<file path="config.mk">
export PLATFORM = ihp-sg13g2
export DESIGN_NAME = code_loader
export DESIGN_NICKNAME = d
export VERILOG_FILES = /design/src/rtl/code_loader_pkg.sv /design/src/rtl/code_loader.sv
export SDC_FILE = /design/constraint.sdc
export NUM_CORES = 1
export LEC_CHECK = 0
export ABC_CLOCK_PERIOD_IN_PS = 3100
export BUFFER_PORTS_ARGS = -buffer_cell sg13g2_buf_1
export CAP_MARGIN = 0
export CORE_UTILIZATION = 35
export CTS_CLUSTER_DIAMETER = 80
export DETAILED_ROUTE_END_ITERATION = 8
export MAX_ROUTING_LAYER = Metal4
export PLACE_DENSITY_LB_ADDON = 0.25
export SETUP_SLACK_MARGIN = 0.5
export SLEW_MARGIN = 30
export SYNTH_ARGS = -nofsm -noshare
export SYNTH_HDL_FRONTEND = slang
export SYNTH_SLANG_ARGS = --single-unit
</file>
<file path="constraint.sdc">
create_clock -name clk -period 3.1 [get_ports clk]
set_input_delay 0.31 -clock clk [delete_from_list [all_inputs] [get_ports clk]]
set_output_delay 0.31 -clock clk [all_outputs]
set_load 0.02 [all_outputs]
</file>
<file path="src/rtl/code_loader_pkg.sv">
// Shared definitions for the BPF code loader: code RAM depth, stream beat
// width, counter widths and the loader FSM state encoding.
package code_loader_pkg;

  // Instruction capacity of the code RAM
  localparam int DEPTH  = 256;
  // Width of one program-stream beat; an instruction is two beats
  localparam int BEAT_W = 32;
  // Instruction counter covers 0..DEPTH-1
  localparam int CNT_W  = 8;
  // Program length covers 0..DEPTH
  localparam int LEN_W  = 9;

  typedef enum logic [1:0] {
    ST_HI    = 2'd0,
    ST_LO    = 2'd1,
    ST_DRAIN = 2'd2
  } state_e;

endpackage

</file>
<file path="src/rtl/code_loader.sv">
// code_loader
// Receives a program as a stream of 32-bit beats (high word first, then low
// word) and writes each assembled 64-bit instruction into the filter CPU's
// code RAM. Tracks program completion, length and the two load errors.
//
// Ports
//   clk, rst_n          clock, asynchronous active-low reset
//   s_axis_tdata/tvalid/tready/tlast   program stream
//   cpu_idle            filter CPU idle; gates the first beat of a load
//   wr_addr/wr_data/wr_en   code RAM write port (registered)
//   loading             load in progress
//   prog_valid          complete program resident
//   prog_len            instruction count of the last good program
//   err_odd             sticky: program ended on a high-word beat
//   err_overflow        sticky: program longer than DEPTH instructions
//
// state    | meaning
// ST_HI    | expecting the high word [63:32] of the next instruction
// ST_LO    | expecting the low word [31:0]; handshake triggers the write
// ST_DRAIN | RAM full; discard beats up to tlast, then flag overflow
module code_loader
  import code_loader_pkg::*;
#(
  parameter int ADDR_WIDTH = 10,
  parameter int DATA_WIDTH = 64
) (
  input  logic                  clk,
  input  logic                  rst_n,
  input  logic [BEAT_W-1:0]     s_axis_tdata,
  input  logic                  s_axis_tvalid,
  output logic                  s_axis_tready,
  input  logic                  s_axis_tlast,
  input  logic                  cpu_idle,
  output logic [ADDR_WIDTH-1:0] wr_addr,
  output logic [DATA_WIDTH-1:0] wr_data,
  output logic                  wr_en,
  output logic                  loading,
  output logic                  prog_valid,
  output logic [LEN_W-1:0]      prog_len,
  output logic                  err_odd,
  output logic                  err_overflow
);

  state_e                  state_q;
  logic [CNT_W-1:0]        cnt_q;
  logic [BEAT_W-1:0]       hi_q;
  logic [ADDR_WIDTH-1:0]   wr_addr_q;
  logic [DATA_WIDTH-1:0]   wr_data_q;
  logic                    wr_en_q;
  logic                    loading_q;
  logic                    prog_valid_q;
  logic [LEN_W-1:0]        prog_len_q;
  logic                    err_odd_q;
  logic                    err_ovf_q;
  logic                    hs;
  logic                    cnt_full;

  // A new program may only start while the CPU is idle; once loading is set
  // the stream is never stalled, whatever cpu_idle does.
  assign s_axis_tready = (state_q == ST_HI) ? (cpu_idle | loading_q) : 1'b1;
  assign hs            = s_axis_tvalid & s_axis_tready;
  assign cnt_full      = (cnt_q == CNT_W'(DEPTH - 1));

  always_ff @(posedge clk or negedge rst_n) begin
    if (!rst_n) begin
      state_q      <= ST_HI;
      cnt_q        <= '0;
      hi_q         <= '0;
      wr_addr_q    <= '0;
      wr_data_q    <= '0;
      wr_en_q      <= 1'b0;
      loading_q    <= 1'b0;
      prog_valid_q <= 1'b0;
      prog_len_q   <= '0;
      err_odd_q    <= 1'b0;
      err_ovf_q    <= 1'b0;
    end else begin
      wr_en_q <= 1'b0;
      if (hs) begin
        case (state_q)
          ST_HI: begin
            hi_q <= s_axis_tdata;
            // First beat of a program: forget the previous program's status
            if (!loading_q) begin
              prog_valid_q <= 1'b0;
              err_odd_q    <= 1'b0;
              err_ovf_q    <= 1'b0;
            end
            if (s_axis_tlast) begin
              // Program ended on a dangling high word; nothing is written
              err_odd_q <= 1'b1;
              loading_q <= 1'b0;
              cnt_q     <= '0;
              state_q   <= ST_HI;
            end else begin
              loading_q <= 1'b1;
              state_q   <= ST_LO;
            end
          end

          ST_LO: begin
            wr_en_q   <= 1'b1;
            wr_addr_q <= ADDR_WIDTH'(cnt_q);
            wr_data_q <= DATA_WIDTH'({hi_q, s_axis_tdata});
            if (s_axis_tlast) begin
              prog_valid_q <= 1'b1;
              prog_len_q   <= LEN_W'(cnt_q) + LEN_W'(1);
              cnt_q        <= '0;
              loading_q    <= 1'b0;
              state_q      <= ST_HI;
            end else if (!cnt_full) begin
              cnt_q   <= cnt_q + CNT_W'(1);
              state_q <= ST_HI;
            end else begin
              // Last RAM slot just filled; counter is held, not wrapped
              state_q <= ST_DRAIN;
            end
          end

          ST_DRAIN: begin
            if (s_axis_tlast) begin
              err_ovf_q <= 1'b1;
              loading_q <= 1'b0;
              cnt_q     <= '0;
              state_q   <= ST_HI;
            end
          end

          default: begin
            state_q <= ST_HI;
          end
        endcase
      end
    end
  end

  assign wr_addr      = wr_addr_q;
  assign wr_data      = wr_data_q;
  assign wr_en        = wr_en_q;
  assign loading      = loading_q;
  assign prog_valid   = prog_valid_q;
  assign prog_len     = prog_len_q;
  assign err_odd      = err_odd_q;
  assign err_overflow = err_ovf_q;

endmodule

</file>
<file path="ihp-sg13g2_excerpts/config.mk">
# From ihp-sg13g2/config.mk (excerpt)
# A value set with ?= is a default, which the design's own settings replace.
export DONT_USE_CELLS += \
sg13g2_lgcp_1 \
sg13g2_sighold \
sg13g2_slgcp_1 \
sg13g2_dfrbp_2
export IO_PLACER_V ?= Metal2
export IO_PLACER_H ?= Metal3
export MIN_ROUTING_LAYER    ?= Metal2
export MAX_ROUTING_LAYER    ?= Metal5
</file>
<file path="ihp-sg13g2_excerpts/tech.lef">
# From ihp-sg13g2/lef/sg13g2_tech.lef (excerpt)
LAYER Metal2
  TYPE ROUTING ;
  DIRECTION VERTICAL ;
  PITCH 0.48 ;
  WIDTH 0.20 ;
END Metal2
LAYER Metal3
  TYPE ROUTING ;
  DIRECTION HORIZONTAL ;
  PITCH 0.42 ;
  WIDTH 0.20 ;
END Metal3
LAYER Metal4
  TYPE ROUTING ;
  DIRECTION VERTICAL ;
  PITCH 0.48 ;
  WIDTH 0.20 ;
END Metal4
LAYER Metal5
  TYPE ROUTING ;
  DIRECTION HORIZONTAL ;
  PITCH 0.42 ;
  WIDTH 0.20 ;
END Metal5
# From ihp-sg13g2/lef/sg13g2_stdcell.lef (excerpt)
SITE CoreSite
  CLASS CORE ;
  SIZE 0.48 BY 3.78 ;
END CoreSite
</file>
<file path="ihp-sg13g2_excerpts/setRC.tcl">
# From ihp-sg13g2/setRC.tcl (excerpt)
# kohm/um and pF/um, for estimates until the routed wires are extracted.
set_layer_rc -layer Metal2 -resistance 2.53519E-03 -capacitance 1.69121E-04
set_layer_rc -layer Metal3 -resistance 1.54329E-03 -capacitance 1.82832E-04
set_layer_rc -layer Metal4 -resistance 6.31424E-04 -capacitance 1.66454E-04
set_layer_rc -layer Metal5 -resistance 6.84051E-04 -capacitance 8.57431E-05
set_wire_rc -signal -resistance 2.07259E-03 -capacitance 1.73072E-04
set_wire_rc -clock -resistance 2.48603E-03 -capacitance 1.44812E-04
</file>
<file path="ihp-sg13g2_excerpts/cells.lib">
/* An excerpt, not the whole library; the values are those that the flow read. It holds, for a
   selection of cell families, the type with the most total area after synthesis. Some cells of the
   worst setup path after layout are included. Some of that path's arcs have their delay table, in
   full. Of an arc's conditions, only those that set its delay on the path are kept. Everything else
   is left out. */
/* ihp-sg13g2/lib/sg13g2_stdcell_typ_1p20V_25C.lib */
library (sg13g2_stdcell_typ_1p20V_25C) {
  delay_model : table_lookup;
  capacitive_load_unit (1,pf);
  leakage_power_unit : "1pW";
  time_unit : "1ns";
  voltage_unit : "1V";
  nom_temperature : 25;
  nom_voltage : 1.2;
  operating_conditions (sg13g2_stdcell_typ_1p20V_25C) {
    process : 1;
    temperature : 25;
    voltage : 1.2;
  }
  lu_table_template (TIMING_DELAY_7x7ds1) {
    variable_1 : input_net_transition;
    variable_2 : total_output_net_capacitance;
  }
  cell (sg13g2_buf_1) {
    area : 7.2576;
    pin (X) {
      direction : "output";
      function : "A";
      max_capacitance : 0.3;
      timing () {
        related_pin : "A";
        timing_sense : positive_unate;
        timing_type : combinational;
        cell_rise (TIMING_DELAY_7x7ds1) {
          index_1 ("0.0186, 0.0966, 0.174, 0.3294, 0.6408, 1.263, 2.5074");
          index_2 ("0.001, 0.0234, 0.039, 0.0648, 0.108, 0.18, 0.3");
          values ( \
            "0.0497009, 0.115315, 0.158891, 0.230819, 0.350969, 0.551218, 0.884669", \
            "0.0829743, 0.149228, 0.192875, 0.26469, 0.385024, 0.585176, 0.91895", \
            "0.103788, 0.170779, 0.214343, 0.286279, 0.406452, 0.606907, 0.940268", \
            "0.132908, 0.202704, 0.246186, 0.317797, 0.437829, 0.63809, 0.971759", \
            "0.172056, 0.249008, 0.292117, 0.363637, 0.483223, 0.683356, 1.01661", \
            "0.224761, 0.315172, 0.358203, 0.429152, 0.5489, 0.747993, 1.08054", \
            "0.295565, 0.406667, 0.45348, 0.525325, 0.64542, 0.845755, 1.1786" \
          );
        }
      }
    }
    pin (A) {
      direction : "input";
      capacitance : 0.00226339;
    }
  }
  cell (sg13g2_dfrbpq_1) {
    area : 48.9888;
    cell_leakage_power : 510.516;
    pin (Q) {
      direction : "output";
      function : "IQ";
      max_capacitance : 0.3;
    }
    pin (CLK) {
      direction : "input";
      capacitance : 0.00276968;
    }
    pin (D) {
      direction : "input";
      capacitance : 0.00141962;
    }
    pin (RESET_B) {
      direction : "input";
      capacitance : 0.00508666;
    }
    ff (IQ,IQN) {
      clear : "RESET_B'";
      clocked_on : "CLK";
      next_state : "D";
    }
  }
  cell (sg13g2_mux2_1) {
    area : 18.144;
    cell_leakage_power : 246.339;
    pin (X) {
      direction : "output";
      function : "(!S*A0)+(S*A1)";
      max_capacitance : 0.3;
      timing () {
        related_pin : "S";
        timing_sense : negative_unate;
        timing_type : combinational;
        when : "(A0 * !A1)";
        cell_rise (TIMING_DELAY_7x7ds1) {
          index_1 ("0.0186, 0.0966, 0.174, 0.3294, 0.6408, 1.263, 2.5074");
          index_2 ("0.001, 0.0234, 0.039, 0.0648, 0.108, 0.18, 0.3");
          values ( \
            "0.115562, 0.184804, 0.228487, 0.300162, 0.420002, 0.619189, 0.950864", \
            "0.148863, 0.218209, 0.261906, 0.333675, 0.453421, 0.652689, 0.984593", \
            "0.169573, 0.238893, 0.282511, 0.354227, 0.473924, 0.673092, 1.00505", \
            "0.198968, 0.268352, 0.312032, 0.383808, 0.503451, 0.702602, 1.03451", \
            "0.239616, 0.309238, 0.352924, 0.424786, 0.544443, 0.743686, 1.07545", \
            "0.291374, 0.361519, 0.405289, 0.477068, 0.596893, 0.796155, 1.12786", \
            "0.354329, 0.426147, 0.46997, 0.541779, 0.661602, 0.861093, 1.19323" \
          );
        }
      }
    }
    pin (A0) {
      direction : "input";
      capacitance : 0.00278055;
    }
    pin (A1) {
      direction : "input";
      capacitance : 0.00288461;
    }
    pin (S) {
      direction : "input";
      capacitance : 0.00505031;
    }
  }
  cell (sg13g2_o21ai_1) {
    area : 9.072;
    cell_leakage_power : 126.64;
    pin (Y) {
      direction : "output";
      function : "!((A1+A2)*B1)";
      max_capacitance : 0.3;
    }
    pin (A1) {
      direction : "input";
      capacitance : 0.00337155;
    }
    pin (A2) {
      direction : "input";
      capacitance : 0.0033406;
    }
    pin (B1) {
      direction : "input";
      capacitance : 0.00320963;
    }
  }
}
</file>
Yosys cells after proc, flatten, opt, wreduce, memory -nomap -nowiden

Cells that the tools add are included.

Output and inout bits: 89
Register bits after elaboration: 128
Logic and storage cells: 61

Reduce and logical (&&, ||, !) cells: 16
Bitwise logic cells: 2
Add/sub/neg operators: 2
Mux-type cells: 20
Eq/ne operators: 10

Operator list:

| operator                                      | number |
|---|---|
| two-way mux 8 bit                             | 3 |
| one-hot mux 8 bit (2 select lines)            | 1 |
| AND reduction 4 bit                           | 3 |
| adder 8 x 1 -> 9 bit, second input constant   | 1 |
| two-way mux 1 bit                             | 9 |
| AND reduction 3 bit                           | 3 |
| adder 8 x 1 -> 8 bit, second input constant   | 1 |
| == test 8 bit, second input constant          | 1 |
| != test 2 bit, second input constant          | 4 |
| nonzero test 2 bit                            | 4 |
| two-way mux 2 bit                             | 3 |
| one-hot mux 1 bit (2 select lines)            | 3 |
| one-hot mux 2 bit (3 select lines)            | 1 |
| AND reduction 2 bit                           | 3 |
| != test 2 x 1 -> 1 bit, second input constant | 2 |
| OR reduction 2 bit                            | 2 |
| != test 3 bit, second input constant          | 1 |
| == test 2 x 1 -> 1 bit, second input constant | 1 |
| == test 2 bit, second input constant          | 1 |
| zero test 2 bit                               | 1 |
| AND 1 bit                                     | 1 |
| bitwise OR 1 bit                              | 1 |

Longest topological paths before layout

Word-level depth: 4
Gate-level depth with buffers: 7

Worst setup path after synthesis

Ideal clock, no wire load.

Kind: in2reg
Start: input s_axis_tvalid
End: register wr_data_q[35] (netlist: wr_data[35])
Buffers on the path: 4
Data arrival time: 1003 ps
Stages on the path: 6
Setup slack: 1974 ps
Required time: 2978 ps
Cell sequence: buf_2 > nand3b_1 > buf_2 > buf_2 > buf_2 > mux2_1

Word-level cells in the longest chain between the ends: 2

Ends and longest elaborated chain:

| element                              | line               | source |
|---|---|---|
| from (decl)                          | code_loader.sv:30  | `input logic s_axis_tvalid,` |
| AND 1 bit                            | code_loader.sv:61  | `assign hs = s_axis_tvalid & s_axis_tready;` |
| AND reduction 2 bit (no source line) | -                  |  |
| to (signal assigned)                 | code_loader.sv:104 | `wr_data_q <= DATA_WIDTH'({hi_q, s_axis_tdata});` |
| to (decl)                            | code_loader.sv:48  | `logic [DATA_WIDTH-1:0] wr_data_q;` |

Every way passes these cells.
A chain may end at the register's enable or synchronous reset.

Worst setup path in the final report

Start: register state_q[0]
End: register wr_data_q[3] (netlist: wr_data[3])

Word-level cells in the longest chain between the ends: 4

Ends and longest elaborated chain:

| element                                | line              | source |
|---|---|---|
| from (decl)                            | code_loader.sv:44 | `state_e state_q;` |
| from (signal assigned)                 | code_loader.sv:66 | `state_q <= ST_HI;` |
| from (signal assigned)                 | code_loader.sv:94 | `state_q <= ST_HI;` |
| from (signal assigned)                 | code_loader.sv:97 | `state_q <= ST_LO;` |
| zero test 2 bit                        | code_loader.sv:60 | `assign s_axis_tready = (state_q == ST_HI) ? (cpu_idle \| loading_q) : 1'b1;` |
| two-way mux 1 bit                      | code_loader.sv:60 |  |
| AND 1 bit                              | code_loader.sv:61 |  |
| AND reduction 2 bit (no source line) * | -                 |  |

Mark *: on every way between the ends. The rest lies on a longest branch, timed or not.

The excerpt's cells in the synthesized netlist

Instances and area:

| cell type                     | number | total area (µm²) |
|---|---|---|
| dfrbpq_1                      | 128    | 6270.6 |
| mux2_1                        | 102    | 1850.7 |
| o21ai_1                       | 28     | 254.0 |
| buf_1                         | 6      | 43.5 |
| types not in the excerpt (27) | 110    | 1186.6 |
| total                         | 374    | 9605.4 |

Slew, load and delay along the final worst setup path

Extracted parasitics: loads include the wires, and delays are computed at the effective capacitance, not at the whole load.

Kind: reg2reg
Clock arrival at the launching flip-flop: 0.3604 ns

Arc by arc:

| cell type | arc      | edges        | wire delay to the input (ns) | input transition (ns) | output load (pF) | cell delay (ns) | arrival at the output (ns) |
|---|---|---|---|---|---|---|---|
| dfrbpq_1  | CLK to Q | rise to rise | 0.0000                       | 0.0221                | 0.0322           | 0.2474          | 0.6078 |
| buf_1     | A to X   | rise to rise | 0.0004                       | 0.1359                | 0.0237           | 0.1610          | 0.7693 |
| nand3b_1  | B to Y   | rise to fall | 0.0002                       | 0.1034                | 0.0363           | 0.3062          | 1.0756 |
| buf_1     | A to X   | fall to fall | 0.0004                       | 0.3157                | 0.0350           | 0.2176          | 1.2936 |
| buf_1     | A to X   | fall to fall | 0.0005                       | 0.1162                | 0.0425           | 0.1894          | 1.4835 |
| buf_1     | A to X   | fall to fall | 0.0010                       | 0.1370                | 0.0518           | 0.2163          | 1.7008 |
| mux2_1    | S to X   | fall to rise | 0.0009                       | 0.1651                | 0.0038           | 0.1759          | 1.8776 |

Data arrival time: 1.8777 ns
Required time: 3.3439 ns
Setup slack: 1.4663 ns

==> impl_metrics.tcl <==
set metrics [dict create \
    sw_frac_of_total 0.208 \
    final_util 0.446 \
    wl_metal2_mm 8.77 \
    hold_ws_ns 0.147 \
    seq_area_frac_synth 0.653 \
    root_buffer "buf_8" \
    tightest_slew_ns 0.584 \
    synth_commonest_cells "dfrbpq_1, mux2_1, o21ai_1" \
    rsz0062_at_grt "no" \
    drc 0 \
    drt_iter0_drc 130 \
    hold_buffers 0 \
    powerDensity_nw_per_um2 516 \
    ios 126 \
    dp.cells 519 \
    gp_congestion 0.627 \
    internal-power_mw 4.90 \
    clk_pin_slew_ns 0.02 \
    power_mw 6.19 \
    drv_fanout 1 \
    nWellTaps 0 \
    drv_slew 0 \
    antenna_found_initial 0 \
    syn-mean-instance-area_um2 25.7 \
    synth.area.top_cells "dfrbpq_1, mux2_1, o21ai_1" \
    design_area_um2 12000 \
    yosysWarnings 1 \
    ir_drop_v 0.0108 \
    viasPerCell 5.90 \
    n_fill_cell 1529 \
    dieWidth_um 201 \
    start_util 0.358 \
    clkPwrFrac 0.341 \
    cp.required_ns 3.34 \
    grt_overflow_total 0 \
    grt_pass1_vias 3792 \
    clockBufferDepth 3 \
    grt_pass1_wl_mm 26.5 \
    synthCells 374 \
    fmax_mhz 612 \
    htree_levels 5 \
    synth_top_area_frac 0.653 \
    dp_hpwl_mm 13.3 \
    cp_max_fo 8 \
    worstSkewPairLatency_ns 0.37 \
    areaGrowthSynthToFinish_pct 24.7 \
    pwr-share-comb 0.152 \
    hold_violations 0 \
    vias 3350 \
    finalSetupTns_ns 0 \
    hold_class "input pin to register" \
    drtAntennaViolNets 0 \
    cts_resized 0 \
    placed_cell_area_um2 10500 \
    cp-end-kind "register" \
    fin_ws_ns 1.47 \
    cp.arrival_ns 1.88 \
    violations "max-fanout violations" \
    antennaDiodeCount 0 \
    place_ws_ns 1.28 \
    grt_max_degree 17 \
    power_switching_mw 1.29 \
    layout_min_cycle_time_ns 1.63 \
    relSlewSlack 0.767 \
    p_leak_nw 1020 \
    die_area_um2 40300 \
    ys_ff_latch 128 \
    start_kind "register" \
    synth_flop_cell "dfrbpq_1" \
    final_cells 568 \
    core_um2 26800 \
    ys_types 31 \
    finClkSkew_ns 0.00613 \
    cts.sinks 128 \
    grt_usage 0.0821 \
    pwr-share-seq 0.506 \
    drv_cap 0 \
    setup_viol 0 \
    die_height_um 201 \
    firstDrtPassIters 4 \
    portBuffers 123 \
    cts_buffers 49 \
    synth.cell_area_um2 9610 \
    cts_tree "done" \
    wl_mm 17.4 \
    layout-drive-gt1-share 0.0898 \
    metal3WireLength_mm 8.50 \
    rows 43 \
    nets 607 \
    cts_setup_buffers 0 \
    route.metal4.wl_um 97 \
    routedWlPerCell_um 30.6 \
    yosys.area.top_type "dfrbpq_1" \
    synth.most_common_cell "dfrbpq_1" \
    period_share 0.527 \
    status "complete, but fails checks" \
    crit_type "register to register" \
]
layer usage:
metal | track usage | share of wire
Metal5 | - | 0
Metal4 | 0 | 0.0056
Metal3 | 0.104 | 0.49
Metal2 | 0.136 | 0.51
sequential cells by signal, indices dropped and copies added, names as in the netlist:
name          count
wr_en             1
wr_data          64
prog_len          9
err_overflow      1
hi_q             32
cnt_q             8
err_odd           1
wr_addr           8
loading           1
state_q           2
prog_valid        1
cell usage in the layout, fill, tap and decap left out, types with 5 or more instances in the layout:
cell type	count
buf_1	170
dfrbpq_1	128
mux2_1	102
buf_8	33
o21ai_1	28
buf_16	16
nor2_1	12
nand3_1	11
inv_1	8
nand2_1	8
a21oi_1	7
nand4_1	6
xnor2_1	5
power groups by stage:
stage / registers (mW) / logic, mW / clock network, mW
4_1_cts: 3.15 / 0.968 / 2.15
5_1_grt: 3.19 / 1.03 / 2.23
6_report: 3.13 / 0.941 / 2.11
3_3_place_gp: 3.16 / 0.963 / 0
3_5_place_dp: 3.17 / 0.962 / 0
2_1_floorplan: 3.35 / 0.400 / 0
path summary, 6_finish.rpt:
path,from,end,slack (ns),cells after the start
setup / recovery,state_q[0],wr_data[3],1.47,6
hold / removal,s_axis_tdata[5],hi_q[5],0.15,2
setup reg to reg,state_q[0],wr_data[3],1.47,6
hold reg to reg,wr_addr[2],wr_addr[2],0.28,2
max in group asynchronous,rst_n,wr_data[43],2.04,4
min in group asynchronous,rst_n,state_q[1],0.32,1
final cells by class:
type / instances / area, um^2 / area share
sequential: 128 / 6270 / 0.523
inverter: 8 / 43.5 / 0.00364
clock buffer: 49 / 1500 / 0.126
timing repair buffer: 170 / 1230 / 0.103
tie: 2 / 14.5 / 0.00121
multi-input combinational: 211 / 2910 / 0.243
cells by family after synthesis:
logic type / Yosys count / share of synthesized area
buffers and inverters: 34 / 0.0433
muxes: 103 / 0.195
other: 1 / 0.000756
xor gates and xnor gates: 7 / 0.0106
DFF: 128 / 0.653
AOI/OAI and AO/OA: 41 / 0.0412
and+or+nand+nor: 60 / 0.0567
worst max-delay path, cell delays in order (launching register included):
cell and delay (ns):
dfrbpq_1 0.25, buf_1 0.16, nand3b_1 0.31, buf_1 0.22, buf_1 0.19, buf_1 0.22
mux2_1 0.18
No activity file was read; power rests on OpenSTA's default activity.
